==> src/rtl/ecap5_dwbarb_pkg.sv <==
// Shared types and constants for the two-master Wishbone arbiter.
`default_nettype none
package ecap5_dwbarb_pkg;

  typedef enum logic [1:0] {
    IDLE  = 2'd0,
    GNT0  = 2'd1,
    GNT1  = 2'd2,
    DRAIN = 2'd3
  } state_t;

  typedef enum logic {
    M0 = 1'b0,
    M1 = 1'b1
  } grant_t;

  localparam logic [31:0] DRAIN_DATA = 32'h0;

endpackage
`default_nettype wire

==> src/rtl/ecap5_dwbarb_tracker.sv <==
// Outstanding-request counter and no-ack watchdog for the arbiter's slave port.
`default_nettype none
module ecap5_dwbarb_tracker
  import ecap5_dwbarb_pkg::*;
#(
  parameter int MAX_OUTSTANDING = 4,
  parameter int TIMEOUT_CYCLES  = 1024
) (
  input  logic clk_i,
  input  logic rst_i,
  input  logic in_grant,
  input  logic accept,
  input  logic slave_ack,
  input  logic drain_ack,
  input  logic clear,
  output logic at_limit,
  output logic empty,
  output logic expired
);

  localparam int OUT_W = $clog2(MAX_OUTSTANDING + 1);
  localparam int WD_W  = (TIMEOUT_CYCLES > 0) ? $clog2(TIMEOUT_CYCLES + 1) : 1;
  localparam logic [OUT_W-1:0] OUT_MAX = OUT_W'(MAX_OUTSTANDING);

  logic [OUT_W-1:0] outstanding;
  logic [WD_W-1:0]  wdog;
  logic             inc;
  logic             dec;
  logic             wd_count;

  assign at_limit = (outstanding == OUT_MAX);
  assign empty    = (outstanding == '0);

  // Slave acks only count while granted; an ack with nothing pending is dropped.
  assign inc      = in_grant & accept & ~at_limit;
  assign dec      = ~empty & ((in_grant & slave_ack) | drain_ack);
  assign wd_count = in_grant & ~empty & ~slave_ack;

  always_ff @(posedge clk_i) begin
    if (rst_i || clear) begin
      outstanding <= '0;
    end else if (inc && !dec) begin
      outstanding <= outstanding + 1'b1;
    end else if (dec && !inc) begin
      outstanding <= outstanding - 1'b1;
    end
  end

  always_ff @(posedge clk_i) begin
    if (rst_i || !wd_count) begin
      wdog <= '0;
    end else begin
      wdog <= wdog + 1'b1;
    end
  end

  // Fires on the last silent cycle so the FSM enters DRAIN exactly at the limit.
  generate
    if (TIMEOUT_CYCLES > 0) begin : g_wdog_on
      assign expired = wd_count & (wdog == WD_W'(TIMEOUT_CYCLES - 1));
    end else begin : g_wdog_off
      assign expired = 1'b0;
    end
  endgenerate

endmodule
`default_nettype wire

==> src/rtl/ecap5_dwbarb.sv <==
// Two-master, one-slave Wishbone B4 pipelined arbiter with fair round-robin
// grant, outstanding-request limiting and a draining watchdog.
`default_nettype none
module ecap5_dwbarb
  import ecap5_dwbarb_pkg::*;
#(
  parameter int MAX_OUTSTANDING = 4,
  parameter int TIMEOUT_CYCLES  = 1024
) (
  input  logic        clk_i,
  input  logic        rst_i,
  input  logic [31:0] m0_wb_adr_i,
  input  logic [31:0] m0_wb_dat_i,
  input  logic [3:0]  m0_wb_sel_i,
  input  logic        m0_wb_we_i,
  input  logic        m0_wb_stb_i,
  input  logic        m0_wb_cyc_i,
  output logic [31:0] m0_wb_dat_o,
  output logic        m0_wb_ack_o,
  output logic        m0_wb_stall_o,
  input  logic [31:0] m1_wb_adr_i,
  input  logic [31:0] m1_wb_dat_i,
  input  logic [3:0]  m1_wb_sel_i,
  input  logic        m1_wb_we_i,
  input  logic        m1_wb_stb_i,
  input  logic        m1_wb_cyc_i,
  output logic [31:0] m1_wb_dat_o,
  output logic        m1_wb_ack_o,
  output logic        m1_wb_stall_o,
  output logic [31:0] s_wb_adr_o,
  output logic [31:0] s_wb_dat_o,
  output logic [3:0]  s_wb_sel_o,
  output logic        s_wb_we_o,
  output logic        s_wb_stb_o,
  output logic        s_wb_cyc_o,
  input  logic [31:0] s_wb_dat_i,
  input  logic        s_wb_ack_i,
  input  logic        s_wb_stall_i,
  output logic        timeout_o
);

  state_t state;
  grant_t last_grant;

  logic in_grant;
  logic cur_cyc;
  logic release_bus;
  logic accept;
  logic drain_ack;
  logic at_limit;
  logic empty;
  logic expired;

  assign in_grant    = (state == GNT0) || (state == GNT1);
  assign cur_cyc     = (state == GNT0) ? m0_wb_cyc_i : m1_wb_cyc_i;
  assign release_bus = in_grant & ~cur_cyc;
  assign accept      = s_wb_stb_o & ~s_wb_stall_i;
  assign drain_ack   = (state == DRAIN) & ~empty;

  ecap5_dwbarb_tracker #(
    .MAX_OUTSTANDING (MAX_OUTSTANDING),
    .TIMEOUT_CYCLES  (TIMEOUT_CYCLES)
  ) u_tracker (
    .clk_i     (clk_i),
    .rst_i     (rst_i),
    .in_grant  (in_grant),
    .accept    (accept),
    .slave_ack (s_wb_ack_i),
    .drain_ack (drain_ack),
    .clear     (release_bus),
    .at_limit  (at_limit),
    .empty     (empty),
    .expired   (expired)
  );

  always_ff @(posedge clk_i) begin
    if (rst_i) begin
      state      <= IDLE;
      last_grant <= M1;
      timeout_o  <= 1'b0;
    end else begin
      case (state)
        IDLE: begin
          if (m0_wb_cyc_i && (!m1_wb_cyc_i || last_grant == M1)) begin
            state      <= GNT0;
            last_grant <= M0;
          end else if (m1_wb_cyc_i) begin
            state      <= GNT1;
            last_grant <= M1;
          end
        end
        GNT0: begin
          // Dropping cyc ends (or aborts) the cycle; a waiting peer takes over directly.
          if (!m0_wb_cyc_i) begin
            if (m1_wb_cyc_i) begin
              state      <= GNT1;
              last_grant <= M1;
            end else begin
              state <= IDLE;
            end
          end else if (expired) begin
            state     <= DRAIN;
            timeout_o <= 1'b1;
          end
        end
        GNT1: begin
          if (!m1_wb_cyc_i) begin
            if (m0_wb_cyc_i) begin
              state      <= GNT0;
              last_grant <= M0;
            end else begin
              state <= IDLE;
            end
          end else if (expired) begin
            state     <= DRAIN;
            timeout_o <= 1'b1;
          end
        end
        DRAIN: begin
          if (empty) begin
            state <= IDLE;
          end
        end
        default: state <= IDLE;
      endcase
    end
  end

  always_comb begin
    s_wb_adr_o    = '0;
    s_wb_dat_o    = '0;
    s_wb_sel_o    = '0;
    s_wb_we_o     = 1'b0;
    s_wb_stb_o    = 1'b0;
    s_wb_cyc_o    = 1'b0;
    m0_wb_dat_o   = '0;
    m0_wb_ack_o   = 1'b0;
    m0_wb_stall_o = 1'b1;
    m1_wb_dat_o   = '0;
    m1_wb_ack_o   = 1'b0;
    m1_wb_stall_o = 1'b1;
    case (state)
      GNT0: begin
        s_wb_adr_o    = m0_wb_adr_i;
        s_wb_dat_o    = m0_wb_dat_i;
        s_wb_sel_o    = m0_wb_sel_i;
        s_wb_we_o     = m0_wb_we_i;
        s_wb_stb_o    = m0_wb_stb_i & ~at_limit;
        s_wb_cyc_o    = m0_wb_cyc_i;
        m0_wb_dat_o   = s_wb_dat_i;
        m0_wb_ack_o   = s_wb_ack_i;
        m0_wb_stall_o = s_wb_stall_i | at_limit;
      end
      GNT1: begin
        s_wb_adr_o    = m1_wb_adr_i;
        s_wb_dat_o    = m1_wb_dat_i;
        s_wb_sel_o    = m1_wb_sel_i;
        s_wb_we_o     = m1_wb_we_i;
        s_wb_stb_o    = m1_wb_stb_i & ~at_limit;
        s_wb_cyc_o    = m1_wb_cyc_i;
        m1_wb_dat_o   = s_wb_dat_i;
        m1_wb_ack_o   = s_wb_ack_i;
        m1_wb_stall_o = s_wb_stall_i | at_limit;
      end
      DRAIN: begin
        // Slave port is idle; the stuck master is retired with dummy acks.
        if (last_grant == M0) begin
          m0_wb_dat_o = DRAIN_DATA;
          m0_wb_ack_o = ~empty;
        end else begin
          m1_wb_dat_o = DRAIN_DATA;
          m1_wb_ack_o = ~empty;
        end
      end
      default: ;
    endcase
  end

endmodule
`default_nettype wire

==> config.mk <==
export PLATFORM = ihp-sg13g2
export DESIGN_NAME = ecap5_dwbarb
export DESIGN_NICKNAME = d
export VERILOG_FILES = /design/src/rtl/ecap5_dwbarb_pkg.sv /design/src/rtl/ecap5_dwbarb_tracker.sv /design/src/rtl/ecap5_dwbarb.sv
export SDC_FILE = /design/constraint.sdc
export NUM_CORES = 1
export LEC_CHECK = 0
export BUFFER_PORTS_ARGS = -buffer_cell sg13g2_buf_2
export CAP_MARGIN = 15
export CORE_UTILIZATION = 39
export CTS_CLUSTER_SIZE = 8
export DETAILED_ROUTE_END_ITERATION = 8
export PLACE_DENSITY_LB_ADDON = 0.15
export SLEW_MARGIN = 20
export SYNTH_ARGS = -nofsm -noshare
export SYNTH_HDL_FRONTEND = slang
export SYNTH_SLANG_ARGS = --single-unit
==> constraint.sdc <==
create_clock -name clk_i -period 2 [get_ports clk_i]
set_clock_uncertainty 0.05 [all_clocks]
set_input_delay 0.4 -clock clk_i [delete_from_list [all_inputs] [get_ports clk_i]]
set_output_delay 0.4 -clock clk_i [all_outputs]
set_load 0.05 [all_outputs]
== Yosys cells after proc, flatten, opt, wreduce, memory -nomap -nowiden ==
Index checks and enable logic that the tools add are counted.
Word-level totals
  flip-flop bits (word level): 18
  input bits: 178
  output and inout bits: 140
  word-level logic and storage cells: 94
Cells by class
  $add $sub $neg: 3
  equal/unequal tests: 12
  mux-type cells: 36
  bitwise logic cells: 19
  reductions and logical operators: 19
Operator list (number)
  case mux 32 bit (2 select lines): 2
  two-way mux 32 bit: 2
  two-way mux 1 bit: 14
  two-way mux 2 bit: 7
  AND 1 bit: 12
  case mux 1 bit (2 select lines): 6
  adder 11 x 1 -> 11 bit, second input constant: 1
  == test 11 x 10 -> 1 bit, second input constant: 1
  != test 2 bit, second input constant: 5
  case mux 2 bit (4 select lines): 1
  case mux 4 bit (2 select lines): 1
  two-way mux 3 bit: 2
  inverter 1 bit: 5
  == test 2 bit, second input constant: 2
  zero test 1 bit: 4
  logical OR 1 bit: 4
  AND reduction 4 bit: 1
  nonzero test 2 bit: 2
  adder 3 x 1 -> 3 bit, second input constant: 1
  == test 3 bit, second input constant: 1
  logical AND 1 bit: 3
  zero test 3 bit: 1
  != test 3 bit, second input constant: 1
  case mux 1 bit (3 select lines): 1
  8 further kinds: 9

== Longest topological paths before layout ==
Gate-level depths: netlist of the first run.
  depth after elaboration: 11
  depth in mapped cells: 6

== Cells and area by module ==
Synthesis of the first run repeated with hierarchy kept, for this count alone.
Unflattened totals
  cells, all modules: 361
  area, all modules: 4277.4 µm²
Modules (own cells, without submodules)
  ecap5_dwbarb: times used 1, cells an instance 279, area an instance 2914.8 µm², seq. area each 196.0 µm²
  ecap5_dwbarb_tracker: times used 1, cells an instance 82, area an instance 1362.6 µm², seq. area each 685.8 µm²

== Worst setup path before layout of the first run ==
OpenSTA, ideal clock, no wires.
  path kind: reg-to-output
  start: reg state[1]
  end: out m1_wb_stall_o
  arrival: 0.965 ns
  setup slack: 0.585 ns
  cell stages (with the launch flop): 6
  path through: dfrbpq_1 -> nor2b_1 -> buf_1 -> buf_2 -> buf_1 -> nand2_1
On the way
  word-level cells in the longest chain between the ends: 2
RTL lines
  start, declared: RTL line ecap5_dwbarb.sv:42  | state_t state;
  start signal, assigned: RTL line ecap5_dwbarb.sv:78  | state <= IDLE;
  start signal, assigned: RTL line ecap5_dwbarb.sv:85  | state <= GNT0;
  start signal, assigned: RTL line ecap5_dwbarb.sv:88  | state <= GNT1;
  == test 2 bit: RTL line ecap5_dwbarb.sv:142  | case (state)
  two-way mux 1 bit: RTL line ecap5_dwbarb.sv:142
  end, declared: RTL line ecap5_dwbarb.sv:29  | output logic m1_wb_stall_o,
No other way between the ends.

== Worst setup path in the final report of the first run ==
  start: reg state[1]
  end: out s_wb_adr_o[15]
On the way
  word-level cells in the longest chain between the ends: 2
RTL lines
  == test 2 bit or == test 2 x 1 -> 1 bit (tied branches): RTL line ecap5_dwbarb.sv:142
  case mux 32 bit (2 select lines) *: RTL line ecap5_dwbarb.sv:142
  end, declared: RTL line ecap5_dwbarb.sv:30  | output logic [31:0] s_wb_adr_o,
Every way passes the cells marked *; elsewhere a longest branch is shown, timed or not.

==> results.cfg, run 1 <==
[outcome]
status = finished, final reports clean

[critical_path]
path_buf_inv = 5
reg2regPathDepth = 6
rr_endpoint = u_tracker.wdog[5]$_SDFF_PP0_
critical_path.most_common_cell = buf_2
cp-start-kind = flip-flop
r2r_start = state[0]$_SDFFE_PP0P_
cp-endpoint = s_wb_adr_o[15]
cp_top_family = buffers and inverters
rrSetupSlack_ns = 0.75
cp_max_fo = 8
arrival_ns = 1.39
slowest_stage = dfrbpq_1
cp_num_cells = 7
slowest_delay_ns = 0.25
setup.worst_path.end_class = output pin
cp.required_ns = 1.55
worstSetupStartpoint = state[1]$_SDFFE_PP0P_
crit_type = reg2out
path_cells = nor2b_1 > buf_2 > buf_2 > buf_1 > a22oi_1 > inv_1 > buf_2

[timing]
post-route-period-util_pct = 91.8
slew_viol_final = 0
fin_ws_ns = 0.163
min_period_ns = 1.84
hold_violations = 0
setup_tns_ns = 0
tightestPinTransition_ns = 0.292
setup_viol = 0
fmax_ghz = 0.544
grt_setup_unrepaired = false
max_slew_margin_pct = 88.4
fanout_violations = 0

[routing]
routedWlPerCell_um = 29.8
dr.pass1.iters = 5
drc_errors = 0
antenna_left = 0
num_vias = 3953
drt_iter0_markers = 252
routed_wl_mm = 21.5
vias_per_cell = 5.48

[global_route]
grt_pass1_vias = 3548
grt_usage_pct = 14.6
antenna_found_initial = 0
grt_pass1_wl_mm = 28.8
grt-ovfl-total = 0
grt_start_max_net_pins = 9

[hold_path]
hold_path_class = reg2reg

[synth]
synth_seq_area_share_pct = 22.0
yosys.cell_types.count = 32
postSynthCellCount = 364
ys_warn_count = 1
ys_ff_latch = 18
syn_avg_cell_area_um2 = 11.0
synth_flop_cell = dfrbpq_1
syn_area_um2 = 4000

[power]
p_per_area_nw_per_um2 = 238
vdd_ir_drop_max_uv = 3870
p_leak_nw = 220

[clocking]
cts.sinks = 18
cts_resized = 0
insertion_delay_ns = 0.19
ctsHoldBuffers = 0
numCtsBuffers = 5
postCtsSetupBuffers = 0
cts_buffer_depth = 2
cts-root-buf = buf_4
htreeDepth = 2
cts_tree = done
clk_pin_slew_ns = 0.04

[floorplan]
pin_count = 318
rows = 26
die_w_um = 136
tap_cells = 0
die_h_um = 136
initial_utilization_pct = 40.4
die_area_um2 = 18600
core_um2 = 9910

[place]
dp_hpwl_mm = 19.6
pre_cts_slack_ns = 0.368
portBuffers = 317
place.gp.congestion = 0.661

[cells_and_area]
mostFrequentLayoutCell = buf_2
drive_gt1_share_pct = 45.7
final_cell_mix = buf_2 (320), inv_1 (79), a22oi_1 (75)
areaGrowthSynthToFinish_pct = 78.7
fillerInstances = 536
antenna_cells = 0
fin_nets = 900

[run]
cap_violations = 0
==> sequential cells by signal, indices dropped and copies added (netlist names) <==
name / count
u_tracker.outstanding: 3
timeout_o: 1
last_grant: 1
state: 2
u_tracker.wdog: 11
==> routing by layer <==
layer / GRT usage [%] / wire length [um] / vias up
Metal5: 0 / 57 / -
Metal4: 1.15 / 1670 / 4
Metal3: 22.7 / 10000 / 207
Metal2: 36.1 / 9730 / 1830
Metal1: - / - / 1912
==> worst min-delay path, stage by stage (launching register included) <==
cell      delay [ns]
dfrbpq_1        0.18
nand2b_1        0.04
o21ai_1         0.05
==> kinds of logic (layout without fill, tap and decap cells) <==
| logic type | count (synthesis) | count (layout) | share of synthesized area [%] |
|---|---|---|---|
| buffers and inverters | 105 | 446 | 17.0 |
| AND/OR/NAND/NOR | 136 | 136 | 31.0 |
| flip-flops | 18 | 18 | 22.0 |
| AO/OA/AOI/OAI | 89 | 89 | 23.9 |
| XOR/XNOR | 11 | 11 | 3.99 |
| other | 1 | 18 | 0.181 |
| multiplexers | 4 | 4 | 1.90 |
==> cell usage after synthesis (all sizes together) (3+ instances only) <==
cell type	n	area (um^2)
nand3b	3	38.1
nand2	8	61.7
dfrbpq	18	882
a21oi	9	81.6
a22oi	75	814
buf	28	261
nor2b	8	72.6
xor2	5	72.6
nor3	7	70.8
or2	4	36.3
and4	3	43.5
xnor2	6	87.1
nand2b	7	68.9
mux2	4	76.2
nor2	21	152
and2	65	590
inv	77	419
nand4	5	54.4
==> stage by stage <==
stage / total power [mW] / instance area, um^2 / hold WS (ns) / std cells / utilization [%]
floorplan: 1.14 / 4130 / 0.240 / 381 / -
global placement: 1.50 / 7070 / 0.232 / 715 / 71.4
detailed placement: 1.51 / 7070 / 0.247 / 715 / 71.4
CTS: 1.70 / 7160 / 0.259 / 722 / 72.3
global route: 1.77 / 7160 / 0.269 / 722 / 72.3
finish: 1.70 / 7160 / 0.253 / 722 / 72.3
==> worst min path at each step <==
stage	startpoint	endpoint	slack, ns	cells after the start
detailed placement	timeout_o$_SDFFE_PP0P_	timeout_o$_SDFFE_PP0P_	0.25	2
CTS	timeout_o$_SDFFE_PP0P_	timeout_o$_SDFFE_PP0P_	0.26	2
global route	timeout_o$_SDFFE_PP0P_	timeout_o$_SDFFE_PP0P_	0.27	2
finish	timeout_o$_SDFFE_PP0P_	timeout_o$_SDFFE_PP0P_	0.25	2
floorplan	u_tracker.wdog[0]$_SDFF_PP0_	u_tracker.wdog[0]$_SDFF_PP0_	0.24	1
global placement	timeout_o$_SDFFE_PP0P_	timeout_o$_SDFFE_PP0P_	0.23	2
==> area by class of cell <==
type                       count  area, um^2  area share [%]
timing repair buffer         362        3210            44.8
multi-input combinational    240        2430            34.0
sequential                    18         882            12.3
inverter                      77         419            5.86
tie                           18         131            1.83
clock buffer                   5        72.6            1.01
clock inverter                 2        10.9           0.152
==> where the power goes <==
group | internal [mW] | switching, mW
sequential | 0.494 | 0.00494
combinational | 0.335 | 0.687
clock | 0.0948 | 0.0851
Note: power is estimated with default switching activity, not from simulation.
==> run 2: changes to the inputs <==
CORE_ASPECT_RATIO = 0.7   (was not set)
==> run 2 against run 1 <==
Effect of this change: sequential share of layout area barely moved; global-route usage rose by 0.073 points; via count fell by 1.7%; maximum frequency fell by 1.7%; cell count rose by 0.14%; total power fell by 0.23%; worst setup slack got worse by 0.032 ns; non-clock buffer count rose by 1.
==> results.cfg, run 2 (synthesized netlist as in run 1, its figures left out) <==
[timing]
grt_setup_unrepaired = false
setup_viol = 0
fanout_violations = 0
min_period_ns = 1.87
slew_viol_final = 0
max_slew_margin_pct = 86.5
fmax_ghz = 0.535
post-route-period-util_pct = 93.4
hold_violations = 0
setup_tns_ns = 0
tightestPinTransition_ns = 0.339

[clocking]
cts_tree = done
htreeDepth = 2
postCtsSetupBuffers = 0
clk_pin_slew_ns = 0.04
cts_resized = 0
ctsHoldBuffers = 0
cts.sinks = 18
insertion_delay_ns = 0.18
cts_buffer_depth = 2
cts-root-buf = buf_4
numCtsBuffers = 5

[critical_path]
setup.worst_path.end_class = output pin
arrival_ns = 1.42
cp.required_ns = 1.55
cp_max_fo = 8
rrSetupSlack_ns = 0.58
crit_type = reg2out
cp-start-kind = flip-flop

[routing]
vias_per_cell = 5.38
drc_errors = 0
routedWlPerCell_um = 29.2
routed_wl_mm = 21.1
dr.pass1.iters = 5
num_vias = 3887
antenna_left = 0
drt_iter0_markers = 267

[power]
p_per_area_nw_per_um2 = 237
p_leak_nw = 226
vdd_ir_drop_max_uv = 4510

[hold_path]
hold_path_class = reg2reg

[run]
cap_violations = 0

[place]
dp_hpwl_mm = 19.3
dpl_cell_area_um2 = 7080
portBuffers = 317
place.gp.congestion = 0.663

[cells_and_area]
fillerInstances = 531
final_core_util_pct = 71.5
largest_register = u_tracker.wdog
multiInputGateArea_um2 = 2430
mostFrequentLayoutCell = buf_2
fin_nets = 901
final_cell_mix = buf_2 (321), inv_1 (79), a22oi_1 (75)
seqCellArea_um2 = 882
top_regs = u_tracker.wdog: 11 flops, u_tracker.outstanding: 3 flops, state: 2 flops
largest_register_ffs = 11
antenna_cells = 0
final_cell_area_um2 = 7170
drive_gt1_share_pct = 45.8
areaGrowthSynthToFinish_pct = 79.0

[floorplan]
initial_utilization_pct = 40.0
die_area_um2 = 18700
die_h_um = 120
core_um2 = 10000
die_w_um = 156
rows = 22
pin_count = 318
tap_cells = 0

[global_route]
grt_start_max_net_pins = 9
grt_pass1_vias = 3792
grt_usage_pct = 14.6
grt_pass1_wl_mm = 29.6
antenna_found_initial = 0
grt-ovfl-total = 0

[outcome]
status = finished, final reports clean
[run 2: layer usage]
metal / up-vias / wire length, um / track usage [%]
Metal1: 1910 / - / -
Metal2: 1762 / 9640 / 34.5
Metal3: 193 / 9440 / 22.9
Metal4: 22 / 1630 / 1.49
Metal5: - / 396 / 1.02
[run 2: worst paths after layout]
check	startpoint	endpoint	depth (start not counted)
hold / removal	timeout_o$_SDFFE_PP0P_	timeout_o$_SDFFE_PP0P_	2
setup / recovery	state[1]$_SDFFE_PP0P_	s_wb_adr_o[4]	6
hold reg to reg	timeout_o$_SDFFE_PP0P_	timeout_o$_SDFFE_PP0P_	2
setup reg to reg	state[0]$_SDFFE_PP0P_	u_tracker.wdog[1]$_SDFF_PP0_	7
[run 2: critical path: stages, from the launching register on]
cell and delay, ns:
dfrbpq_1 0.24, nor2b_1 0.30, buf_2 0.19, buf_1 0.17
a22oi_1 0.12, inv_1 0.05, buf_2 0.15
[run 2: power by group]
group | internal (mW) | switching, mW
logic | 0.336 | 0.685
registers | 0.494 | 0.00490
clock network | 0.0947 | 0.0817
total | 0.925 | 0.771
[run 2: area by class of cell]
cell class | instances | area share (%)
inverters | 77 | 5.85
clock buffers | 5 | 1.01
multi-input cells | 240 | 34.0
repair buffers | 363 | 44.9
tie cells | 18 | 1.82
flip-flops and latches | 18 | 12.3
clock inverters | 2 | 0.152
[run 2: per-stage QoR]
| stage | cells | worst slack, ns | hold slack [ns] | power (mW) |
|---|---|---|---|---|
| 2_1_floorplan | 381 | 0.585 | 0.240 | 1.14 |
| 3_3_place_gp | 716 | 0.419 | 0.231 | 1.50 |
| 3_5_place_dp | 716 | 0.340 | 0.234 | 1.51 |
| 4_1_cts | 723 | 0.133 | 0.247 | 1.69 |
| 5_1_grt | 723 | 0.0203 | 0.266 | 1.77 |
| 6_report | 723 | 0.132 | 0.241 | 1.70 |
